**config.mk**
```make
export PLATFORM = asap7
export DESIGN_NAME = prog_divider
export DESIGN_NICKNAME = d
export VERILOG_FILES = /design/src/rtl/synth_div_pkg.sv /design/src/rtl/prog_divider.sv
export SDC_FILE = /design/constraint.sdc
export NUM_CORES = 1
export LEC_CHECK = 0
export ABC_CLOCK_PERIOD_IN_PS = 840
export BUFFER_PORTS_ARGS = -buffer_cell BUFx2_ASAP7_75t_R
export CAP_MARGIN = 10
export CORE_UTILIZATION = 27
export CORNER = TC
export DETAILED_ROUTE_END_ITERATION = 8
export GPL_TIMING_DRIVEN = 0
export PLACE_DENSITY_LB_ADDON = 0.3
export SLEW_MARGIN = 40
export SYNTH_ARGS = -nofsm -noshare
export SYNTH_HDL_FRONTEND = slang
export SYNTH_SLANG_ARGS = --single-unit
```
**constraint.sdc**
```tcl
# times in ps, capacitances in fF
create_clock -name clk -period 840 [get_ports clk]
set_input_delay 168 -clock clk [delete_from_list [all_inputs] [get_ports clk]]
set_output_delay 168 -clock clk [all_outputs]
set_load 5 [all_outputs]
```
**src/rtl/synth_div_pkg.sv**
```systemverilog
// Shared definitions for the programmable tone-path divider.
// Provides the two-state run/idle enum and the smallest divisor the
// divider can produce a meaningful square wave with.
package synth_div_pkg;

    typedef enum logic {
        IDLE = 1'b0,
        RUN  = 1'b1
    } div_state_t;

    localparam int MIN_DIV = 2;

endpackage

```
**src/rtl/prog_divider.sv**
```systemverilog
// Programmable frequency divider producing a square wave at f_clk/N.
//
// Ports:
//   clk       - single clock, all logic on its rising edge
//   rst       - synchronous active-high reset
//   en        - run request (level); stopping happens at the next wrap
//   div_val   - new divisor N
//   div_load  - one-cycle strobe capturing div_val
//   oclk      - divided square wave, straight from a flop
//   tick      - one-cycle pulse in the first cycle of every period
//   active    - high while the divider is running
//   div_err   - one-cycle pulse after a load of N < MIN_DIV was rejected
//
// Divisor changes and stops are only taken at the period wrap so that
// pitch changes never produce a runt or stretched half-cycle.
module prog_divider
    import synth_div_pkg::*;
#(
    parameter int WIDTH     = 16,
    parameter int RESET_DIV = 9
) (
    input  logic             clk,
    input  logic             rst,
    input  logic             en,
    input  logic [WIDTH-1:0] div_val,
    input  logic             div_load,
    output logic             oclk,
    output logic             tick,
    output logic             active,
    output logic             div_err
);

    localparam logic [WIDTH-1:0] RST_DIV  = WIDTH'(RESET_DIV);
    localparam logic [WIDTH-1:0] RST_HALF = WIDTH'((RESET_DIV + 1) / 2);

    // (n+1)>>1 computed one bit wider so n = 2^WIDTH-1 does not overflow.
    function automatic logic [WIDTH-1:0] half_of(input logic [WIDTH-1:0] n);
        logic [WIDTH:0] sum;
        sum = {1'b0, n} + (WIDTH+1)'(1);
        return sum[WIDTH:1];
    endfunction

    div_state_t       state_q, state_d;
    logic [WIDTH-1:0] cnt_q, cnt_d;
    logic [WIDTH-1:0] cur_div_q, cur_div_d;
    logic [WIDTH-1:0] half_q, half_d;
    logic [WIDTH-1:0] pend_div_q, pend_div_d;
    logic             pend_vld_q, pend_vld_d;
    logic             oclk_q, oclk_d;
    logic             tick_q, tick_d;
    logic             active_q, active_d;
    logic             div_err_q, div_err_d;

    logic load_ok;
    logic load_bad;
    logic wrap;

    assign load_ok  = div_load && (div_val >= WIDTH'(MIN_DIV));
    assign load_bad = div_load && !load_ok;
    assign wrap     = (cnt_q == cur_div_q - WIDTH'(1));

    always_comb begin
        state_d    = state_q;
        cnt_d      = cnt_q;
        cur_div_d  = cur_div_q;
        half_d     = half_q;
        pend_div_d = pend_div_q;
        pend_vld_d = pend_vld_q;
        div_err_d  = load_bad;

        case (state_q)
            IDLE: begin
                cnt_d = '0;
                // Nothing is running, so a new divisor (or one left queued
                // from a load in the final wrap) can be taken immediately.
                if (load_ok) begin
                    cur_div_d  = div_val;
                    half_d     = half_of(div_val);
                    pend_vld_d = 1'b0;
                end else if (pend_vld_q) begin
                    cur_div_d  = pend_div_q;
                    half_d     = half_of(pend_div_q);
                    pend_vld_d = 1'b0;
                end
                if (en) begin
                    state_d = RUN;
                end
            end
            RUN: begin
                if (wrap) begin
                    cnt_d = '0;
                    if (pend_vld_q) begin
                        cur_div_d  = pend_div_q;
                        half_d     = half_of(pend_div_q);
                        pend_vld_d = 1'b0;
                    end
                    if (!en) begin
                        state_d = IDLE;
                    end
                end else begin
                    cnt_d = cnt_q + WIDTH'(1);
                end
                // Placed after the wrap handling: a load in the wrap cycle
                // re-arms the queue for the following wrap instead.
                if (load_ok) begin
                    pend_div_d = div_val;
                    pend_vld_d = 1'b1;
                end
            end
            default: state_d = IDLE;
        endcase

        // Outputs are computed from next-state values so they come out of
        // flops yet stay aligned with the registered counter.
        active_d = (state_d == RUN);
        oclk_d   = active_d && (cnt_d < half_d);
        tick_d   = active_d && (cnt_d == '0);
    end

    always_ff @(posedge clk) begin
        if (rst) begin
            state_q    <= IDLE;
            cnt_q      <= '0;
            cur_div_q  <= RST_DIV;
            half_q     <= RST_HALF;
            pend_div_q <= RST_DIV;
            pend_vld_q <= 1'b0;
            oclk_q     <= 1'b0;
            tick_q     <= 1'b0;
            active_q   <= 1'b0;
            div_err_q  <= 1'b0;
        end else begin
            state_q    <= state_d;
            cnt_q      <= cnt_d;
            cur_div_q  <= cur_div_d;
            half_q     <= half_d;
            pend_div_q <= pend_div_d;
            pend_vld_q <= pend_vld_d;
            oclk_q     <= oclk_d;
            tick_q     <= tick_d;
            active_q   <= active_d;
            div_err_q  <= div_err_d;
        end
    end

    assign oclk    = oclk_q;
    assign tick    = tick_q;
    assign active  = active_q;
    assign div_err = div_err_q;

endmodule

```
# Word level (Yosys, flattened, before mapping)
# Cells that the tools add are included.
# totals
reg_bits,69
# classes
n_addsub,4
magnitude_cmp,2
n_eq_ne,3
muxes,16
bitwise,1
n_reduce_logical,7
# op_table
cell,n
$mux W16,7
$pmux W16 S2,3
$add A16 B1 Y17 const B,2
$add A16 B1 Y16 const B,1
$eq A16 B16 Y1,1
$ge A16 B2 Y1 const B,1
$logic_not A16 Y1,1
$lt A16 B16 Y1,1
$sub A16 B1 Y16 const B,1
$logic_and A1 B1 Y1,4
$mux W1,4
$pmux W1 S2,2
$ne A3 B1 Y1 const B,1
$ne A2 B1 Y1 const B,1
$reduce_and A2 Y1,1
$logic_not A1 Y1,1
$not A1 Y1,1

# Longest topological paths before layout
# Gate-level depths: netlist of run 1.
# logic_depth
word_depth,6
depth_mapped,18

# Worst setup path after synthesis of run 1
# Ideal clock, no wire load.
# synth_timing
kind,in2reg
from,input div_val[4]
to,register oclk_q (netlist: oclk)
setup_time_ps,20.7
arrival_time_ps,591.8
t_required_ps,819.3
slack_ps,227.5
stages,14
cell_sequence,BUFx2 -> OR4x1 -> OR5x1 -> OA21x2 -> BUFx2 -> NAND2x1 -> BUFx2 -> AND3x1 -> AOI211x1 -> OA211x2 -> OA211x2 -> AO221x1 -> AO32x1 -> AOI21x1
# synth_between
elab_chain_len,6
# synth_lines
element,line_no,rtl
"start, declared",prog_divider.sv:25,"input logic [WIDTH-1:0] div_val,"
$ge A16 B2 Y1,prog_divider.sv:58,assign load_ok = div_load && (div_val >= WIDTH'(MIN_DIV));
$logic_and A1 B1 Y1,prog_divider.sv:58,
$mux W16 (*),prog_divider.sv:76,if (load_ok) begin
$pmux W16 S2 (*),prog_divider.sv:71,case (state_q)
$lt A16 B16 Y1 (*),prog_divider.sv:116,oclk_d = active_d && (cnt_d < half_d);
$logic_and A1 B1 Y1 (*),prog_divider.sv:116,
"end signal, assigned",prog_divider.sv:139,oclk_q <= oclk_d;
"end, declared",prog_divider.sv:49,"logic oclk_q, oclk_d;"
# Every way passes the cells marked *; elsewhere a longest branch is shown, timed or not.
# A chain may end at the register's enable or synchronous reset.

# Worst setup path after layout of run 1
# Same ends and word-level chain as after synthesis.

==> reports/qor.yml, run 1 <==
run_status:
  status: "finished, final reports clean"
power_and_ir_drop:
  p_switching_uw: 78.9
  clkPwrFrac_pct: 25.8
  share_comb_of_total_power_pct: 29.3
  p_seq_share_pct: 44.9
  power_density_mw_per_mm2: 2810
  vdd_ir_drop_max_v: 0.000706
  p_int_uw: 165
  p_leak_nw: 76.9
  swShare_pct: 32.3
global_routing:
  grt_pass1_wl_mm: 3.16
  overflow: 0
  track_usage_pct: 6.96
  first_global_vias: 5615
  grt_max_degree: 11
clock_network:
  htreeDepth: 3
  clk_path_buf_depth: 2
  clk_pin_slew_worst_paths_ps: 23
  ctsHoldBuffers: 0
  cts_tree: "done"
  cts_buffers: 9
  cts-root-buf: "BUFx4"
  cts.sinks: 69
  clk_latency_ps: 64
  postCtsSetupBuffers: 0
  ctsResizeCount: 0
timing:
  final.setup_skew_ps: 4.26
  rsz0062_at_grt: "false"
  final-hold-violation-count: 0
  maxSlewViolCount: 0
  fin_crit_ps: 617
  fin_crit_sh_pct: 73.4
  worst_pin_slew_ps: 109
  fin_setup_tns_ps: 0
  maxClockFrequency_ghz: 1.62
  relSlewSlack_pct: 65.9
  finalSetupViolations: 0
finish:
  drive_gt1_share_pct: 37.1
  nNetsFinal: 720
  area_growth_pct: 8.39
  antenna_cells: 0
  finalInstanceArea_sq_um: 86.8
  fill_cells: 1363
placed_design:
  dpl.hpwl_mm: 1.63
  io_buffers: 22
  placed_area_sq_um: 85.4
  gp_congestion: 0.560
detailed_routing:
  drt_iter0_markers: 164
  routed_wl_mm: 2.11
  vias: 6313
  antenna_left: 0
  vias_per_cell: 7.61
  drt_pass1_iterations: 4
  m2_length_um: 916
  post_drt_wl_per_cell_um: 2.54
  drc: 0
  wl_m3_mm: 1.04
  wl_m4_um: 122
critical_path:
  crit_arrival_ps: 668
  start_kind: "primary input"
  ff2ff_setup_slack_ps: 233
  critPathCaptureType: "flip-flop"
  setup.worst_path.class: "in -> reg"
  crit_path_max_fanout: 10
  r2r-start: "cur_div_q[0]"
  reg2reg_to: "oclk"
  worstRegToRegCells: 15
  worstPathRequired_ps: 891
worst_hold_path:
  hold_path.class: "reg -> reg"
  hold_end: "half_q[1]"
  holdPathStages: 2
  hold_start: "half_q[1]"
logic_synthesis:
  synth_area_sq_um: 80.1
  synthesis.nets: 687
  yosysWarnings: 1
  yosysSeqAreaShare_pct: 25.1
  synth-seq-cells: 69
  syn_inst: 667
  avgSynthCellArea_sq_um: 0.120
  synth_cell_types: 41
floorplanning:
  core_area_sq_um: 292
  rows: 63
  ioPinCount: 24
  dieArea_sq_um: 369
  die_h_um: 19.2
  start_util_pct: 27.4
  die_x_um: 19.2
job:
  cap_violations: 0
-- critical path, cell delays in order --
cell      delay (ps)
BUFx2             26
OR4x1             41
OR5x1             52
OA21x2            26
BUFx2             30
NAND2x1           38
BUFx2             47
AND3x1            44
AO221x1           47
AOI211x1          18
OA221x2           42
AO221x1           35
AO32x1            33
AOI21x1           14
-- placed cells by master, fill, tap and decap left out, drive strengths merged, types with 4 or more instances in the layout --
| cell type | Yosys | final |
|---|---|---|
| OA31 | 4 | 4 |
| XNOR2 | 30 | 30 |
| AOI211 | 9 | 9 |
| INV | 52 | 53 |
| OAI21 | 13 | 13 |
| NAND2 | 51 | 51 |
| OA21 | 29 | 29 |
| OR3 | 47 | 47 |
| AND4 | 18 | 18 |
| NOR2 | 25 | 25 |
| OR5 | 8 | 8 |
| AO32 | 5 | 5 |
| OR2 | 15 | 15 |
| AND2 | 34 | 34 |
| AND3 | 51 | 51 |
| AO221 | 10 | 10 |
| AO21 | 39 | 39 |
| BUF | 47 | 83 |
| DFFHQN | 69 | 69 |
| OA211 | 40 | 40 |
| AOI21 | 19 | 19 |
| XOR2 | 17 | 17 |
| OR4 | 14 | 14 |
-- per-stage QoR --
| step | setup slack, ps | utilization [%] | instances | power (mW) | hold slack [ps] |
|---|---|---|---|---|---|
| 2_1_floorplan | 227 | - | 667 | 0.171 | 65.1 |
| 3_3_place_gp | 155 | 29.2 | 815 | 0.185 | 67.3 |
| 3_5_place_dp | 158 | 29.2 | 815 | 0.185 | 68.0 |
| 4_1_cts | 231 | 29.7 | 830 | 0.245 | 68.1 |
| 5_1_grt | 216 | 29.7 | 830 | 0.252 | 70.8 |
| 6_report | 223 | 29.7 | 830 | 0.244 | 67.6 |
-- cell families (layout without fill, tap and decap cells) --
group           Yosys count  count (layout)  synth area share [%]
fa+ha+maj                 1               1                 0.164
xor+xnor                 47              47                  9.43
compound gates          181             181                  26.7
flops                    69              69                  25.1
simple gates            270             270                  31.1
buf+inv                  99             136                  7.50
-- layout make-up --
type,count,area [sq um],area share [%]
multi-input combinational,499,54.0,62.2
clock buffer,14,1.37,1.58
tap,126,3.67,4.23
timing repair buffer,22,1.60,1.85
buffer,47,3.73,4.30
inverter,52,2.27,2.62
clock inverter,1,0.0729,0.0840
sequential,69,20.1,23.2
-- flip-flops by register name, summed over array words and instances, names as in the netlist --
signal and cells:
active 1, cnt_q 16, cur_div_q 16, div_err 1, half_q 16, oclk 1
pend_div_q 16, pend_vld_q 1, tick 1
-- Yosys cell counts (all sizes together) --
cell | number | area (sq um)
OA33 | 2 | 0.292
OR4 | 14 | 1.43
AND3 | 51 | 4.58
AOI21 | 19 | 2.22
AO21 | 39 | 3.41
NAND2 | 51 | 4.46
OA221 | 1 | 0.233
DFFHQN | 69 | 20.1
OAI22 | 2 | 0.292
NOR3 | 2 | 0.321
OR5 | 8 | 0.933
AO221 | 10 | 1.46
OR2 | 15 | 1.31
AOI22 | 3 | 0.437
AND2 | 34 | 3.03
OA222 | 1 | 0.175
NAND3 | 2 | 0.321
OR3 | 47 | 4.14
AO32 | 5 | 0.583
NOR2 | 25 | 2.19
XOR2 | 17 | 2.73
OAI21 | 13 | 1.52
AOI211 | 9 | 1.57
AOI221 | 2 | 0.408
INV | 52 | 2.27
BUF | 47 | 3.73
OA211 | 40 | 4.67
AND5 | 3 | 0.350
OA22 | 1 | 0.146
AND4 | 18 | 1.84
MAJ | 1 | 0.131
OA21 | 29 | 2.96
OA31 | 4 | 0.875
AO22 | 1 | 0.131
XNOR2 | 30 | 4.83
-- per-layer routing --
metal  share of wire (%)  global-route usage, %
M7                     0                      0
M6                     0                      0
M5                   1.2                   1.37
M4                   5.8                   1.06
M3                    49                   14.4
M2                    43                   16.8
-- power groups by stage --
stage	registers (mW)	clock network (mW)	logic (mW)
finish	0.110	0.0631	0.0715
global route	0.110	0.0670	0.0746
CTS	0.110	0.0639	0.0713
detailed placement	0.114	0	0.0712
global placement	0.114	0	0.0712
floorplan	0.113	0	0.0586
-- worst max-delay path by stage --
stage	startpoint	end	cells after the start	slack, ps
after global placement	div_val[4]	oclk	14	155
after floorplan	div_val[4]	oclk	14	227
after CTS	div_val[4]	oclk	14	231
final	div_val[4]	oclk	14	223
after detailed placement	div_val[4]	oclk	14	158
after global routing	div_val[4]	oclk	14	216
Note: power is estimated with default switching activity, not from simulation.
==> run 2: changes to the inputs <==
ABC_AREA = 1   (was default)
ABC_CLOCK_PERIOD_IN_PS = 550   (was 840)
clock period = 550 ps   (was 840 ps; I/O delays follow)
==> run 2 against run 1 <==
  * Total power rose by 81%
  * Non-clock buffer count fell by 15
  * Clock skew rose by 0.35 ps
  * Via count rose by 1.9%
  * Clock power rose by 130%
  * Register-to-register slack got worse by 210 ps
  * Setup slack got worse by 200 ps
  * Worst hold slack got worse by 5.3 ps
  * Die area rose by 14%
  * Sequential power rose by 51%
  * Flip-flop and latch count did not move
  * Final cell count rose by 18%
  * Critical endpoint is now cur_div_q[9]
  * Largest cell class unchanged
==> reports/qor.yml, run 2 <==
logic_synthesis:
  synthesis.nets: 828  # +21%
  synth-seq-cells: 69  # unchanged
  post-synth-top-count-cell: "INVx1"
  synthTopCellsByCount: "INVx1 (117), NOR2x1 (99), NAND2x1 (88)"
  synth_area_sq_um: 92.3  # +15%
  avgSynthCellArea_sq_um: 0.114  # -4.9%
  yosysWarnings: 1  # unchanged
  yosys.area.top_type: "DFFHQNx1"
  yosysSeqAreaShare_pct: 21.8  # -3.3 points
  synthTopCellsByArea: "DFFHQNx1 (22%), NOR2x1 (9.4%), NAND2x1 (8.3%)"
  yosys.area.top_type_share_pct: 21.8  # -3.3 points
  synth_cell_types: 40  # -2.4%
  syn_inst: 808  # +21%
  synth_top_flop_cell: "DFFHQNx1"
  async_reset_ff_share_pct: 0  # unchanged
finish:
  multi_input_area_sq_um: 64.1  # +19%
  nNetsFinal: 862  # +20%
  drive_gt1_share_pct: 28.7  # -8.4 points
  fin_cells: 983  # +18%
  regArea_sq_um: 20.1  # unchanged
  fill_cells: 1661  # +22%
  finalInstanceArea_sq_um: 100  # +16%
  area_growth_pct: 8.74
  antenna_cells: 0  # unchanged
  utilization_pct: 29.7  # -0.045 points
  layout_commonest_cell: "INVx1"
  final_cell_mix: "INVx1 (117), NOR2x1 (99), NAND2x1 (88), DFFHQNx1 (69), AND2x2 (58)"
floorplanning:
  die_h_um: 20.5  # +6.6%
  dieArea_sq_um: 420  # +14%
  ioPinCount: 24  # unchanged
  core_area_sq_um: 338  # +16%
  rows: 68  # +7.9%
  start_util_pct: 27.3  # -0.13 points
  die_x_um: 20.5  # +6.6%
detailed_routing:
  post_drt_wl_per_cell_um: 2.14  # -16%
  antenna_left: 0  # unchanged
  wl_m4_um: 82  # -33%
  vias: 6434  # +1.9%
  routed_wl_mm: 2.10  # -0.33%
  m2_length_um: 923  # +0.76%
  drt_iter0_markers: 49  # -70%
  drt_pass1_iterations: 3  # -1
  wl_m3_mm: 1.05  # +1.2%
  vias_per_cell: 6.55  # -14%
  drc: 0  # unchanged
clock_network:
  postCtsSetupBuffers: 0  # unchanged
  ctsResizeCount: 0  # unchanged
  cts_buffers: 9  # unchanged
  cts-root-buf: "BUFx4"
  ctsHoldBuffers: 0  # unchanged
  cts_tree: "done"
  htreeDepth: 3  # unchanged
  clk_latency_ps: 65  # about the same
  clk_pin_slew_worst_paths_ps: 25  # +3 ps
  cts.sinks: 69  # unchanged
  clk_path_buf_depth: 2  # unchanged
timing:
  fin_crit_sh_pct: 95.2
  worst_pin_slew_ps: 117  # +7.56 ps
  hold-worst-slack_ps: 62.3  # -5.32 ps
  fin_setup_tns_ps: 0  # unchanged
  relSlewSlack_pct: 63.6  # -2.4 points
  setup_slack_ps: 26.3  # -197 ps
  maxClockFrequency_ghz: 1.91
  final-hold-violation-count: 0  # unchanged
  maxSlewViolCount: 0  # unchanged
  final.setup_skew_ps: 4.60  # +0.347 ps
  rsz0062_at_grt: "false"
  finalSetupViolations: 0  # unchanged
  fin_crit_ps: 524
job:
  cap_violations: 0  # unchanged
global_routing:
  overflow: 0  # unchanged
  track_usage_pct: 6.22  # -0.74 points
  first_global_vias: 5861  # +4.4%
  grt_pass1_wl_mm: 3.17  # +0.47%
  grt_max_degree: 12  # +1
critical_path:
  start_kind: "flip-flop"
  ff2ff_setup_slack_ps: 26  # -207 ps
  reg2reg_to: "cur_div_q[9]"
  worstPathRequired_ps: 603  # -288 ps
  critPathCaptureType: "flip-flop"
  crit_path_max_fanout: 10  # unchanged
  r2r-start: "cur_div_q[2]"
  worstRegToRegCells: 15  # unchanged
  crit_arrival_ps: 577  # -91 ps
  setup.worst_path.class: "reg -> reg"
placed_design:
  place_ws_ps: 16.4  # -141 ps
  gp_congestion: 0.551  # -1.7%
  placed_cells: 967  # +19%
  io_buffers: 23  # +4.5%
  placed_area_sq_um: 97.9  # +15%
  dpl.hpwl_mm: 1.72  # +5.9%
power_and_ir_drop:
  p_leak_nw: 87.2  # +13%
  vdd_ir_drop_max_v: 0.00139  # +96%
  finalPower_uw: 442  # +81%
  power_density_mw_per_mm2: 4410  # +57%
worst_hold_path:
  holdPathStages: 2  # unchanged
  hold_end: "div_err"
  hold_path.class: "in -> reg"
  hold_start: "div_load"
run_status:
  status: "finished, final reports clean"
[run 2: area by class of cell]
type	instances	share of cell area [%]
multi-input cells	589	63.9
flip-flops and latches	69	20.1
inverters	119	5.22
well taps	136	3.95
plain buffers	31	2.76
clock buffers	16	2.41
repair buffers	23	1.67
[run 2: per-layer routing]
layer	global-route usage [%]	part of all wire, %
M2	14.9	44
M3	12.8	50
M4	0.979	3.9
M5	1.32	1.8
M6	0	0
M7	0	0
[run 2: worst max-delay path by stage]
stage                  from       endpoint  slack [ps]  depth (start not counted)
3_3_place_gp    div_val[15]           oclk          16                         14
2_1_floorplan  cur_div_q[2]           oclk          94                         16
4_1_cts        cur_div_q[2]   cur_div_q[9]          25                         15
6_report       cur_div_q[2]   cur_div_q[9]          26                         15
5_1_grt        cur_div_q[2]  cur_div_q[10]           6                         15
3_5_place_dp    div_val[15]           oclk          16                         14
[run 2: cell families (layout without fill, tap and decap cells)]
| group | Yosys count | after routing | share of synthesized area, % |
|---|---|---|---|
| AOI/OAI and AO/OA | 182 | 182 | 21.9 |
| xor gates and xnor gates | 43 | 43 | 7.57 |
| buffers and inverters | 150 | 189 | 8.68 |
| DFF | 69 | 69 | 21.8 |
| and+or+nand+nor | 364 | 364 | 40.1 |
[run 2: critical path, stage by stage, from the launching register on]
cell      delay (ps)
DFFHQNx1          74
NAND2x2           34
NOR2x2            32
NAND2x2           27
XNOR2x2           41
INVx1             11
NOR2x1            18
NAND3x2           32
NOR2x2            35
NOR2x2            31
BUFx12f           28
NOR2x2            19
NOR2x2            26
BUFx2             41
AND2x2            28
OA21x2            20
[run 2: power by group]
part	switching, mW	internal (mW)
Clock	0.0569	0.0858
Combinational	0.0812	0.0525
Sequential	0.00787	0.158
